### config.mk
export PLATFORM = ihp-sg13g2
export DESIGN_NAME = instr_fetch_ctrl_flat
export DESIGN_NICKNAME = d
export VERILOG_FILES = /design/src/rtl/instr_fetch_ctrl_if.sv /design/src/rtl/instr_fetch_ctrl.sv /design/src/flat_wrapper.sv
export SDC_FILE = /design/constraint.sdc
export NUM_CORES = 1
export LEC_CHECK = 0
export BUFFER_PORTS_ARGS = -buffer_cell sg13g2_buf_2
export CAP_MARGIN = 20
export CORE_MARGIN = 20
export CORE_UTILIZATION = 55
export CTS_CLUSTER_SIZE = 6
export DETAILED_ROUTE_END_ITERATION = 16
export PLACE_DENSITY = 0.93
export SKIP_LAST_GASP = 1
export SYNTH_ARGS = -nofsm -noshare
export SYNTH_HDL_FRONTEND = slang
export SYNTH_SLANG_ARGS = --single-unit
### constraint.sdc
create_clock -name clk -period 2.5 [get_ports clk]
set_clock_uncertainty 0.05 [all_clocks]
set_input_delay 0.125 -clock clk [delete_from_list [all_inputs] [get_ports clk]]
set_output_delay 0.125 -clock clk [all_outputs]
set_load 0.02 [all_outputs]
### src/rtl/instr_fetch_ctrl_if.sv
// Bus between the fetch controller, the instruction ROM, execute redirects and decode.
// Decode handshake: a head entry transfers on a rising edge where out_valid and out_ready are both high.
interface instr_fetch_ctrl_if #(
    parameter int DATA_WIDTH    = 32,
    parameter int ADDRESS_WIDTH = 32
);
    logic [ADDRESS_WIDTH-1:0] imem_A;
    logic [DATA_WIDTH-1:0]    imem_RD;
    logic                     redirect_valid;
    logic [ADDRESS_WIDTH-1:0] redirect_pc;
    logic                     halt;
    logic                     out_valid;
    logic                     out_ready;
    logic [DATA_WIDTH-1:0]    out_instr;
    logic [ADDRESS_WIDTH-1:0] out_pc;
    logic [ADDRESS_WIDTH-1:0] out_pc_plus4;
    logic                     fetching;

    modport master (
        output imem_A,
        input  imem_RD,
        input  redirect_valid,
        input  redirect_pc,
        input  halt,
        output out_valid,
        input  out_ready,
        output out_instr,
        output out_pc,
        output out_pc_plus4,
        output fetching
    );

    modport slave (
        input  imem_A,
        output imem_RD,
        output redirect_valid,
        output redirect_pc,
        output halt,
        input  out_valid,
        output out_ready,
        input  out_instr,
        input  out_pc,
        input  out_pc_plus4,
        input  fetching
    );
endinterface

### src/rtl/instr_fetch_ctrl.sv
// Fetch controller: owns the fetch PC, reads the combinational ROM and buffers
// {instr, pc} pairs in a small queue presented to decode.
module instr_fetch_ctrl #(
    parameter int                 DATA_WIDTH    = 32,
    parameter int                 ADDRESS_WIDTH = 32,
    parameter logic [ADDRESS_WIDTH-1:0] RESET_PC = 32'hBFC00000,
    parameter int                 QUEUE_DEPTH   = 2
) (
    input  logic                 clk,
    input  logic                 rst_n,
    instr_fetch_ctrl_if.master   bus
);
    localparam int PTR_W = $clog2(QUEUE_DEPTH);
    localparam int CNT_W = PTR_W + 1;
    localparam logic [CNT_W-1:0] DEPTH_C = CNT_W'(QUEUE_DEPTH);

    typedef enum logic {S_RUN = 1'b0, S_HALTED = 1'b1} state_t;

    state_t                   r_state;
    state_t                   w_next_state;
    logic                     w_fetching;

    logic [ADDRESS_WIDTH-1:0] r_fetch_pc;
    logic [DATA_WIDTH-1:0]    r_q_instr [QUEUE_DEPTH];
    logic [ADDRESS_WIDTH-1:0] r_q_pc    [QUEUE_DEPTH];
    logic [PTR_W-1:0]         r_wr_ptr;
    logic [PTR_W-1:0]         r_rd_ptr;
    logic [CNT_W-1:0]         r_count;

    logic                     w_out_valid;
    logic                     w_pop;
    logic                     w_push;

    assign w_out_valid = (r_count != '0);
    assign w_pop       = w_out_valid & bus.out_ready;
    // A full queue may still accept a push when the head leaves in the same cycle.
    assign w_push      = (r_state == S_RUN) & ~bus.halt & ~bus.redirect_valid
                         & ((r_count < DEPTH_C) | w_pop);

    always_ff @(posedge clk) begin
        if (!rst_n) begin
            r_state <= S_RUN;
        end else begin
            r_state <= w_next_state;
        end
    end

    always_comb begin
        w_next_state = r_state;
        case (r_state)
            S_RUN:    if (bus.halt && !bus.redirect_valid) w_next_state = S_HALTED;
            S_HALTED: if (!bus.halt) w_next_state = S_RUN;
            default:  w_next_state = S_RUN;
        endcase
    end

    always_comb begin
        w_fetching = (r_state == S_RUN);
    end

    always_ff @(posedge clk) begin
        if (!rst_n) begin
            r_fetch_pc <= RESET_PC;
            r_wr_ptr   <= '0;
            r_rd_ptr   <= '0;
            r_count    <= '0;
        end else if (bus.redirect_valid) begin
            r_fetch_pc <= {bus.redirect_pc[ADDRESS_WIDTH-1:2], 2'b00};
            r_wr_ptr   <= '0;
            r_rd_ptr   <= '0;
            r_count    <= '0;
        end else begin
            if (w_push) begin
                r_fetch_pc <= r_fetch_pc + ADDRESS_WIDTH'(4);
                r_wr_ptr   <= r_wr_ptr + PTR_W'(1);
            end
            if (w_pop) begin
                r_rd_ptr <= r_rd_ptr + PTR_W'(1);
            end
            if (w_push && !w_pop) begin
                r_count <= r_count + CNT_W'(1);
            end else if (w_pop && !w_push) begin
                r_count <= r_count - CNT_W'(1);
            end
        end
    end

    // Storage needs no reset: entries are only visible through r_count.
    always_ff @(posedge clk) begin
        if (w_push) begin
            r_q_instr[r_wr_ptr] <= bus.imem_RD;
            r_q_pc[r_wr_ptr]    <= r_fetch_pc;
        end
    end

    assign bus.imem_A       = r_fetch_pc;
    assign bus.out_valid    = w_out_valid;
    assign bus.out_instr    = w_out_valid ? r_q_instr[r_rd_ptr] : '0;
    assign bus.out_pc       = w_out_valid ? r_q_pc[r_rd_ptr] : '0;
    assign bus.out_pc_plus4 = w_out_valid ? (r_q_pc[r_rd_ptr] + ADDRESS_WIDTH'(4)) : '0;
    assign bus.fetching     = w_fetching;
endmodule

### src/flat_wrapper.sv
// flat-port wrapper written by rule: the top's interface ports become plain ports
module instr_fetch_ctrl_flat 
#(
    parameter int                 DATA_WIDTH    = 32,
    parameter int                 ADDRESS_WIDTH = 32,
    parameter logic [ADDRESS_WIDTH-1:0] RESET_PC = 32'hBFC00000,
    parameter int                 QUEUE_DEPTH   = 2
)
  (clk, rst_n, bus_imem_A, bus_imem_RD, bus_redirect_valid, bus_redirect_pc, bus_halt, bus_out_valid, bus_out_ready, bus_out_instr, bus_out_pc, bus_out_pc_plus4, bus_fetching);
  instr_fetch_ctrl_if #(.DATA_WIDTH(DATA_WIDTH), .ADDRESS_WIDTH(ADDRESS_WIDTH)) bus_i ();
  input  logic clk;
  input  logic rst_n;
  output wire logic [$bits(bus_i.imem_A)-1:0] bus_imem_A;
  input wire logic [$bits(bus_i.imem_RD)-1:0] bus_imem_RD;
  input wire logic [$bits(bus_i.redirect_valid)-1:0] bus_redirect_valid;
  input wire logic [$bits(bus_i.redirect_pc)-1:0] bus_redirect_pc;
  input wire logic [$bits(bus_i.halt)-1:0] bus_halt;
  output wire logic [$bits(bus_i.out_valid)-1:0] bus_out_valid;
  input wire logic [$bits(bus_i.out_ready)-1:0] bus_out_ready;
  output wire logic [$bits(bus_i.out_instr)-1:0] bus_out_instr;
  output wire logic [$bits(bus_i.out_pc)-1:0] bus_out_pc;
  output wire logic [$bits(bus_i.out_pc_plus4)-1:0] bus_out_pc_plus4;
  output wire logic [$bits(bus_i.fetching)-1:0] bus_fetching;
  assign bus_imem_A = bus_i.imem_A;
  assign bus_i.imem_RD = bus_imem_RD;
  assign bus_i.redirect_valid = bus_redirect_valid;
  assign bus_i.redirect_pc = bus_redirect_pc;
  assign bus_i.halt = bus_halt;
  assign bus_out_valid = bus_i.out_valid;
  assign bus_i.out_ready = bus_out_ready;
  assign bus_out_instr = bus_i.out_instr;
  assign bus_out_pc = bus_i.out_pc;
  assign bus_out_pc_plus4 = bus_i.out_pc_plus4;
  assign bus_fetching = bus_i.fetching;
  instr_fetch_ctrl #(.DATA_WIDTH(DATA_WIDTH), .ADDRESS_WIDTH(ADDRESS_WIDTH), .RESET_PC(RESET_PC), .QUEUE_DEPTH(QUEUE_DEPTH)) u_core (.clk(clk), .rst_n(rst_n), .bus(bus_i));
endmodule
Word-level counts from Yosys, hierarchy flattened
Memories as Yosys holds them, arrays and structs flattened. A register that Yosys moved wholly into a read port is not among the register bits.
Index checks and enable logic that the tools add are counted.
{"block": "totals", "regBits": 37, "mem_bits_rw": 128, "in_bits": 69, "out_inout_bits": 130, "wordCells": 50, "mem_count": 2}
{"block": "classes", "n_addsub": 6, "order_cmp": 1, "mux": 16, "n_bitwise": 9, "reduce_logical": 10}
{"memory": "u_core.r_q_instr", "depth": 2, "word_bits": 32, "read_ports": 1, "rd_ports_with_merged_regs": 1, "write_ports": 1, "line": "instr_fetch_ctrl.sv:24", "rtl": "logic [DATA_WIDTH-1:0] r_q_instr [QUEUE_DEPTH];"}
{"memory": "u_core.r_q_pc", "depth": 2, "word_bits": 32, "read_ports": 1, "rd_ports_with_merged_regs": 1, "write_ports": 1, "line": "instr_fetch_ctrl.sv:25", "rtl": "logic [ADDRESS_WIDTH-1:0] r_q_pc [QUEUE_DEPTH];"}
{"op": "two-way mux 32 bit", "n": 5}
{"op": "adder 32 x 3 -> 32 bit, second input constant", "n": 2}
{"op": "two-way mux 1 bit", "n": 8}
{"op": "nonzero test 2 bit", "n": 3}
{"op": "AND 1 bit", "n": 4}
{"op": "two-way mux 2 bit", "n": 2}
{"op": "NOT 1 bit", "n": 4}
{"op": "logical AND 1 bit", "n": 3}
{"op": "zero test 1 bit", "n": 3}
{"op": "adder 1 bit, second input constant", "n": 2}
{"op": "adder 2 x 1 -> 2 bit, second input constant", "n": 1}
{"op": "less-than comparator 2 bit, second input constant", "n": 1}
{"op": "case mux 1 bit (2 select lines)", "n": 1}
{"op": "OR reduction 2 bit", "n": 1}
{"op": "subtractor 2 x 1 -> 2 bit, second input constant", "n": 1}
{"op": "bitwise OR 1 bit", "n": 1}

Longest topological paths before layout
Gate-level depths: netlist (run 1).
{"block": "logic_depth", "depth_word": 8, "depth_mapped": 10, "depth_no_buf": 6}

Worst setup path after synthesis (run 1)
Ideal clock, no wire load.
{"block": "synth_path", "path_kind": "reg2out", "from": "register with a tool-made name", "to": "output port bus_out_pc_plus4[26]", "arrival_ns": 1.347, "required_time_ns": 2.325, "path_slack_ns": 0.978, "path_stages_with_launch": 10, "n_path_buf": 3, "cell_sequence": "dfrbpq_1 -> buf_16 -> buf_16 -> nand2b_2 -> o21ai_1 -> and4_1 -> buf_8 -> nand2b_2 -> or2_1 -> a221oi_1"}
{"element": "to (decl)", "line": "flat_wrapper.sv:22", "rtl": "output wire logic [$bits(bus_i.out_pc_plus4)-1:0] bus_out_pc_plus4;"}

==> results.sh, run 1 <==
export IMPL_status="complete, but fails checks"
export IMPL_violations="fanout limit"
export IMPL_start_util=0.570
export IMPL_diodes=0
export IMPL_clock_latency_ps=370
export IMPL_syn_inst=912
export IMPL_io_buffers=190
export IMPL_peakVddDrop_mv=4.91
export IMPL_crit_required_ps=2330
export IMPL_yosysWarnings=1
export IMPL_cp_slowest_cell="and4_1"
export IMPL_cpLargestDelayFamily="simple AND/OR/NAND/NOR gates"
export IMPL_fillCellCount=1108
export IMPL_drv_fanout=1
export IMPL_power_leakage_nw=640
export IMPL_timing_final_max_slew_violations=0
export IMPL_rows=44
export IMPL_clock_sinks=160
export IMPL_ys_flop_type="dfrbpq_1"
export IMPL_wl_per_cell_um=27.9
export IMPL_path_buf_inv=3
export IMPL_area_growth_pct=31.0
export IMPL_final_cell_mix="buf_2 (195), dfrbpq_1 (160), tiehi (160)"
export IMPL_die_area_um2=45000
export IMPL_worst_slew_pin_slew_ps=327
export IMPL_grt_pass1_vias=7909
export IMPL_antenna_found_initial=0
export IMPL_hold_violations=0
export IMPL_yosysSeqAreaShare=0.481
export IMPL_seqCellArea_um2=7840
export IMPL_finalPower_w=0.00761
export IMPL_finalSetupViolCount=0
export IMPL_holdWs_ps=49.5
export IMPL_grt_max_degree=17
export IMPL_cts_max_path_buffers=3
export IMPL_slowest_delay_ps=300
export IMPL_dp_cells=1258
export IMPL_pwr_density_cell_nw_per_um2=357
export IMPL_startpoint_type="register"
export IMPL_drt_pass1_iterations=5
export IMPL_grt_overflow=0
export IMPL_end_kind="output port"
export IMPL_final_area_um2=21300
export IMPL_nets=1445
export IMPL_syn_area_per_cell_um2=17.9
export IMPL_rsz0062_at_grt="false"
export IMPL_layout_cells_most_common="buf_2"
export IMPL_drive_gt1_frac=0.194
export IMPL_crit_top_cell="buf_1"
export IMPL_dieWidth_um=212
export IMPL_clock_fmax_ghz=0.424
export IMPL_grt_first_pass_wirelength_mm=57.6
export IMPL_htreeDepth=5
export IMPL_wirelength_mm=38.3
export IMPL_yosysUniqueCellTypes=38
export IMPL_placed_area_um2=18800
export IMPL_cts_root_buf="buf_8"
export IMPL_drt_iter0_markers=604
export IMPL_fp_coreArea_um2=28600
export IMPL_path_cells="buf_1 > buf_1 > mux2_1 > and2_1 > and4_1 > nand2b_2 > or2_1 > a221oi_1 > buf_2"
export IMPL_maxSlewHeadroom=0.870
export IMPL_hold_path_class="input port to register"
export IMPL_cts_tree="built"
export IMPL_taps=0
export IMPL_crit_fanout=8
export IMPL_final_period_utilization=0.944
export IMPL_gr_usage_all_layers=0.111
export IMPL_path_clk_slew_ps=20
export IMPL_drc_errors=0
export IMPL_synth_top_cell_by_area="dfrbpq_1"
export IMPL_cts_buffers=49
export IMPL_tns_ps=0
export IMPL_io_pins=199
export IMPL_worstSetupPathType="register to output port"
export IMPL_crit_arrival_ps=2190
export IMPL_fin_cells=1374
export IMPL_min_period_ps=2360
export IMPL_die_y_um=212
export IMPL_multi_input_area_um2=7310
export IMPL_ant_nets=0
export IMPL_place_gp_congestion=0.572
export IMPL_synth_cell_area_um2=16300
export IMPL_synth_seq_cells=160
export IMPL_synthDominantCellAreaShare=0.481
export IMPL_num_vias=8170
export IMPL_max_cap_violations=0
export IMPL_dp_hpwl_mm=27.6
export IMPL_synth_area_leaders="dfrbpq_1 (48%), mux2_1 (15%), a21oi_1 (4.2%)"
export IMPL_avgViaCountPerCell=5.95
==> worst register-to-register path, stage by stage (launching register included) <==
cell and delay (ps):
dfrbpq_1 190, or3_1 240, nor2_1 150, buf_1 220, nand3_1 300, nor3_1 180, a21oi_1 70, a21oi_1 80
dlygate4sd3_1 380
==> synthesized netlist by cell type (7+ instances only) <==
master	number
nand2_1	94
a22oi_1	7
nor3_1	18
inv_1	16
and2_1	33
mux2_1	135
and3_1	10
o21ai_1	34
nand4_1	15
buf_4	14
nor2_1	55
xnor2_1	12
buf_2	23
a221oi_1	17
a21oi_1	76
nand2b_1	39
buf_8	11
nand3_1	24
buf_1	36
nor2b_1	29
dfrbpq_1	160
==> state kept, by name, summed over array words and instances (netlist names), named ones only <==
| signal | flops |
|---|---|
| u_core.r_wr_ptr | 1 |
| u_core.r_rd_ptr | 1 |
| u_core.r_q_instr | 64 |
| u_core.r_q_pc | 60 |
| u_core.r_state | 1 |
| u_core.r_count | 2 |
| u_core.bus.imem_A | 30 |
==> power breakdown <==
part | total [W] | switching [W] | internal (W)
clock network | 0.00274 | 0.000845 | 0.00190
registers | 0.00411 | 0.000181 | 0.00393
logic | 0.000759 | 0.000354 | 0.000405
==> metrics by stage <==
stage / utilization / worst slack (ps)
floorplan: - / 978
global placement: 0.656 / 498
detailed placement: 0.656 / 443
CTS: 0.745 / 19.8
global route: 0.747 / 1.36
finish: 0.747 / 140
==> path summary, 6_finish.rpt <==
path / from / endpoint / slack, ps / depth (start not counted)
min reg2reg: u_core.r_q_pc[1][5]$_DFFE_PP_ / u_core.r_q_pc[1][5]$_DFFE_PP_ / 260 / 2
min: bus_redirect_pc[17] / u_core.bus.imem_A[17]$_SDFFE_PN0P_ / 50 / 5
max reg2reg: u_core.r_state$_SDFF_PN0_ / u_core.bus.imem_A[30]$_SDFFE_PN0P_ / 530 / 8
max: register / bus_out_pc_plus4[26] / 140 / 9
==> routing by layer <==
| metal | share of wire | up-vias | wire, um | global-route usage |
|---|---|---|---|---|
| Metal5 | 0 | - | 0 | 0 |
| Metal4 | 0.055 | 0 | 2110 | 0.00345 |
| Metal3 | 0.42 | 373 | 15900 | 0.161 |
| Metal2 | 0.53 | 3777 | 20300 | 0.295 |
| Metal1 | - | 4020 | - | - |
==> timing repair <==
action | in CTS | in global routing
gates resized for setup | 0 | 1
endpoints found under the hold margin | 93 | 0
hold buffers | 64 | 0
endpoints found under the setup margin | 0 | 15
setup buffers | 0 | 3
==> layout make-up <==
type                            instances  area share
Clock buffer                           49      0.0705
Inverter                               16     0.00408
Multi-Input combinational cell        647       0.343
Sequential cell                       160       0.367
Tie cell                              166      0.0565
Timing Repair Buffer                  336       0.159
==> logic make-up after synthesis <==
logic type,synth area share
multiplexers,0.153
AND/OR/NAND/NOR,0.196
XOR/XNOR,0.0151
other,0.000891
AO/OA/AOI/OAI,0.0850
buffers and inverters,0.0691
flip-flops,0.481
Power figures use the tool's default switching activity.
==> run 2, diff against run 1 <==
RECOVER_POWER = 50   (was default)
==> results.sh, run 2 (synthesis results as in run 1) <==
export IMPL_multi_input_area_um2=7290
export IMPL_io_pins=199
export IMPL_finalSetupViolCount=0
export IMPL_ant_nets=0
export IMPL_startpoint_type="register"
export IMPL_p_switching_w=0.00138
export IMPL_peakVddDrop_mv=5.35
export IMPL_clock_latency_ps=370
export IMPL_grt_metal4_usage=0.00345
export IMPL_dieWidth_um=212
export IMPL_violations="fanout limit"
export IMPL_seqCellArea_um2=7840
export IMPL_start_util=0.570
export IMPL_grtUsagemetal2=0.295
export IMPL_path_buf_inv=3
export IMPL_maxSlewHeadroom=0.831
export IMPL_final_cell_mix="dfrbpq_1 (160), tiehi (160), buf_2 (152)"
export IMPL_nets=1445
export IMPL_tns_ps=0
export IMPL_area_growth_pct=30.4
export IMPL_fp_coreArea_um2=28600
export IMPL_rsz0062_at_grt="false"
export IMPL_crit_top_cell="buf_1"
export IMPL_cpLargestDelayFamily="simple AND/OR/NAND/NOR gates"
export IMPL_cts_max_path_buffers=3
export IMPL_reg2reg_to="u_core.bus.imem_A[30]$_SDFFE_PN0P_"
export IMPL_cts_tree="built"
export IMPL_cts_buffers=49
export IMPL_grt_util_metal3=0.161
export IMPL_cp_slowest_cell="and4_1"
export IMPL_netSwitchingFraction=0.181
export IMPL_internal_power_w=0.00623
export IMPL_grt_pass1_vias=7909
export IMPL_max_cap_violations=0
export IMPL_place_gp_congestion=0.572
export IMPL_min_period_ps=2360
export IMPL_die_area_um2=45000
export IMPL_drt_iter0_markers=593
export IMPL_grt_busiest_layer="Metal2"
export IMPL_hold_depth=5
export IMPL_crit_fanout=8
export IMPL_drt_pass1_iterations=5
export IMPL_crit_arrival_ps=2190
export IMPL_drv_fanout=1
export IMPL_worst_hold_path_endpoint="u_core.bus.imem_A[17]$_SDFFE_PN0P_"
export IMPL_clock_fmax_ghz=0.423
export IMPL_avgViaCountPerCell=5.95
export IMPL_status="complete, but fails checks"
export IMPL_worst_slew_pin_slew_ps=423
export IMPL_slowest_delay_ps=300
export IMPL_cts_root_buf="buf_8"
export IMPL_wirelength_mm=38.3
export IMPL_io_buffers=190
export IMPL_path_cells="buf_1 > buf_1 > mux2_1 > and2_1 > and4_1 > nand2b_2 > or2_1 > a221oi_1 > buf_2"
export IMPL_grt_max_degree=17
export IMPL_dp_hpwl_mm=27.6
export IMPL_clock_sinks=160
export IMPL_r2r_start="u_core.r_state$_SDFF_PN0_"
export IMPL_path_clk_slew_ps=20
export IMPL_drc_errors=0
export IMPL_p_clk_frac=0.360
export IMPL_crit_required_ps=2330
export IMPL_worstSetupPathType="register to output port"
export IMPL_antenna_found_initial=0
export IMPL_drive_gt1_frac=0.161
export IMPL_largest_register_ffs=64
export IMPL_wl_per_cell_um=27.9
export IMPL_pwr_density_cell_nw_per_um2=358
export IMPL_grt_overflow=0
export IMPL_die_y_um=212
export IMPL_p_seq_frac=0.541
export IMPL_power_frac_comb=0.099
export IMPL_rows=44
export IMPL_end_kind="output port"
export IMPL_num_vias=8170
export IMPL_diodes=0
export IMPL_final_period_utilization=0.945
export IMPL_hold_violations=0
export IMPL_hp_start="bus_redirect_pc[17]"
export IMPL_ff2ff_setup_slack_ps=540
export IMPL_taps=0
export IMPL_htreeDepth=5
export IMPL_reg2reg_depth=8
export IMPL_dp_cells=1258
export IMPL_fin_cells=1374
export IMPL_hold_path_class="input port to register"
export IMPL_regMostFlops="u_core.r_q_instr"
export IMPL_power_leakage_nw=640
export IMPL_fillCellCount=1134
export IMPL_gr_usage_all_layers=0.111
export IMPL_grt_first_pass_wirelength_mm=57.6
export IMPL_timing_final_max_slew_violations=0
==> run 2: worst max path at each step <==
stage               slack (ps)  startpoint  cells after the start                    to
detailed placement         440    register                      9  bus_out_pc_plus4[29]
global route                 1    register                      9  bus_out_pc_plus4[27]
finish                     140    register                      9  bus_out_pc_plus4[26]
CTS                         20    register                      9  bus_out_pc_plus4[29]
floorplan                  980    register                      9  bus_out_pc_plus4[26]
global placement           500    register                      9  bus_out_pc_plus4[22]
==> run 2: power by group through the flow <==
stage / Clock (W) / Sequential (W) / Combinational, W
floorplan: 0 / 0.00408 / 0.000510
global placement: 0 / 0.00411 / 0.000639
detailed placement: 0 / 0.00413 / 0.000664
CTS: 0.00275 / 0.00411 / 0.000734
global route: 0.00287 / 0.00414 / 0.000815
finish: 0.00274 / 0.00412 / 0.000750
==> run 2: layout make-up <==
class | count | share of cell area
Tie cell | 166 | 0.0567
Inverter | 16 | 0.00410
Timing Repair Buffer | 336 | 0.156
Clock buffer | 49 | 0.0708
Multi-Input combinational cell | 647 | 0.343
Sequential cell | 160 | 0.369
==> run 2: worst reg2reg max path, stage by stage (launching register included) <==
cell and delay [ps]:
dfrbpq_1 180, or3_1 230, nor2_1 150, buf_1 220
nand3_1 300, nor3_1 180, a21oi_1 70, a21oi_1 80
dlygate4sd3_1 380
==> run 2: metrics by stage <==
step / setup WS [ps] / util / total power [W] / hold WS, ps / instance area, um2
floorplan: 978 / - / 0.00458 / 157 / 17500
global placement: 498 / 0.656 / 0.00475 / 231 / 18800
detailed placement: 443 / 0.656 / 0.00480 / 237 / 18800
CTS: 19.8 / 0.745 / 0.00759 / 13.8 / 21300
global route: 1.36 / 0.743 / 0.00783 / 29.7 / 21200
finish: 137 / 0.743 / 0.00760 / 47.1 / 21200
==> run 2: what timing repair did <==
item / CTS / global route
setup endpoints to repair: 0 / 15
hold buffers: 64 / 0
hold endpoints to repair: 93 / 0
setup buffers: 0 / 3
gates resized for setup: 0 / 1
==> run 2: per-layer routing <==
layer / up-vias / routed length [um]
Metal1: 4019 / -
Metal2: 3789 / 20300
Metal3: 362 / 16000
Metal4: 0 / 2110
Metal5: - / 0
==> run 3, diff against run 2 <==
MAX_ROUTING_LAYER = Metal4   (was default)
==> results.sh, run 3 (synthesis results as in run 1) <==
export IMPL_status="complete, but fails checks"
export IMPL_violations="fanout limit"
export IMPL_fp_coreArea_um2=28600
export IMPL_drt_iter0_markers=537
export IMPL_drt_pass1_iterations=5
export IMPL_worstSetupPathType="register to output port"
export IMPL_timing_final_max_slew_violations=0
export IMPL_ff2ff_setup_slack_ps=540
export IMPL_p_seq_frac=0.541
export IMPL_end_kind="output port"
export IMPL_worst_slew_pin_slew_ps=417
export IMPL_nets=1445
export IMPL_p_switching_w=0.00138
export IMPL_rsz0062_at_grt="false"
export IMPL_cts_buffers=49
export IMPL_hold_path_class="input port to register"
export IMPL_peakVddDrop_mv=5.32
export IMPL_power_leakage_nw=640
export IMPL_io_buffers=190
export IMPL_netSwitchingFraction=0.181
export IMPL_pwr_density_cell_nw_per_um2=358
export IMPL_path_clk_slew_ps=20
export IMPL_fillCellCount=1133
export IMPL_dp_hpwl_mm=27.6
export IMPL_p_clk_frac=0.360
export IMPL_crit_required_ps=2330
export IMPL_drc_errors=0
export IMPL_cts_max_path_buffers=3
export IMPL_max_cap_violations=0
export IMPL_die_area_um2=45000
export IMPL_final_cell_mix="dfrbpq_1 (160), tiehi (160), buf_2 (153)"
export IMPL_tns_ps=0
export IMPL_metal4_length_mm=1.74
export IMPL_metal3_length_mm=15.9
export IMPL_largest_register_ffs=64
export IMPL_antenna_found_initial=0
export IMPL_cts_tree="built"
export IMPL_grt_pass1_vias=7964
export IMPL_diodes=0
export IMPL_taps=0
export IMPL_clock_fmax_ghz=0.420
export IMPL_gr_usage_all_layers=0.154
export IMPL_wirelength_mm=38.4
export IMPL_maxSlewHeadroom=0.834
export IMPL_min_period_ps=2380
export IMPL_ant_nets=0
export IMPL_grt_first_pass_wirelength_mm=57.8
export IMPL_rows=44
export IMPL_dieWidth_um=212
export IMPL_num_vias=8129
export IMPL_start_util=0.570
export IMPL_die_y_um=212
export IMPL_drv_fanout=1
export IMPL_crit_fanout=8
export IMPL_power_frac_comb=0.099
export IMPL_avgViaCountPerCell=5.92
export IMPL_place_gp_congestion=0.715
export IMPL_clock_sinks=160
export IMPL_io_pins=199
export IMPL_wl_per_cell_um=28.0
export IMPL_clock_latency_ps=370
export IMPL_internal_power_w=0.00623
export IMPL_fin_util=0.743
export IMPL_cts_root_buf="buf_8"
export IMPL_grt_max_degree=17
export IMPL_startpoint_type="register"
export IMPL_drive_gt1_frac=0.162
export IMPL_grt_overflow=0
export IMPL_area_growth_pct=30.4
export IMPL_hold_violations=0
export IMPL_htreeDepth=5
export IMPL_regMostFlops="u_core.r_q_instr"
export IMPL_wl_metal2_mm=20.7
export IMPL_crit_arrival_ps=2210
export IMPL_final_period_utilization=0.952
export IMPL_finalSetupViolCount=0
[run 3: cell count changes in the layout (fill, tap and decap cells not counted)]
cell   delta
buf_1     -1
buf_2     +1
[run 3: area by class of cell]
class	instances	area [um2]	share of cell area
multi-input combinational	647	7290	0.343
sequential	160	7840	0.369
clock buffer	49	1500	0.0708
timing repair buffer	336	3310	0.156
inverter	16	87.1	0.00410
tie	166	1200	0.0567
[run 3: critical path, cell delays in order, from the launching register on]
cell      delay [ps]
dfrbpq_1         250
buf_1            150
buf_1            180
mux2_1           190
and2_1           130
and4_1           300
nand2b_2         190
or2_1            160
a221oi_1         150
buf_2            140
[run 3: timing repair]
action	in CTS	in global routing
setup buffers	0	3
hold endpoints to repair	93	0
gates resized for setup	0	1
hold buffers	64	0
endpoints found under the setup margin	0	15
[run 3: routing by layer]
layer / global-route usage / part of all wire / vias to the layer above
Metal5: - / 0 / -
Metal3: 0.161 / 0.42 / 313
Metal4: 0.00345 / 0.045 / 0
Metal1: - / - / 4021
Metal2: 0.295 / 0.54 / 3795
[run 3: path summary, 6_finish.rpt]
kind / startpoint / end / cells past startpoint
worst max-delay path: register / bus_out_pc_plus4[26] / 9
worst min-delay path: bus_redirect_pc[17] / u_core.bus.imem_A[17]$_SDFFE_PN0P_ / 5
worst max register to register: u_core.r_state$_SDFF_PN0_ / u_core.bus.imem_A[30]$_SDFFE_PN0P_ / 8
worst min register to register: u_core.r_q_pc[1][5]$_DFFE_PP_ / u_core.r_q_pc[1][5]$_DFFE_PP_ / 2
[run 3: through the flow]
step / hold WS (ps) / instance area, um2 / power [W] / std cells / setup slack (ps)
2_1_floorplan: 157 / 17500 / 0.00458 / 1076 / 978
3_3_place_gp: 231 / 18800 / 0.00475 / 1258 / 498
3_5_place_dp: 237 / 18800 / 0.00480 / 1258 / 443
4_1_cts: 13.8 / 21300 / 0.00759 / 1371 / 19.8
5_1_grt: 30.2 / 21200 / 0.00783 / 1374 / 1.86
6_report: 41.5 / 21200 / 0.00761 / 1374 / 119
[run 3: power groups by stage]
stage / clock (W) / sequential [W] / combinational (W)
finish: 0.00274 / 0.00411 / 0.000751
global route: 0.00287 / 0.00414 / 0.000815
CTS: 0.00275 / 0.00411 / 0.000734
detailed placement: 0 / 0.00413 / 0.000664
global placement: 0 / 0.00411 / 0.000639
floorplan: 0 / 0.00408 / 0.000510
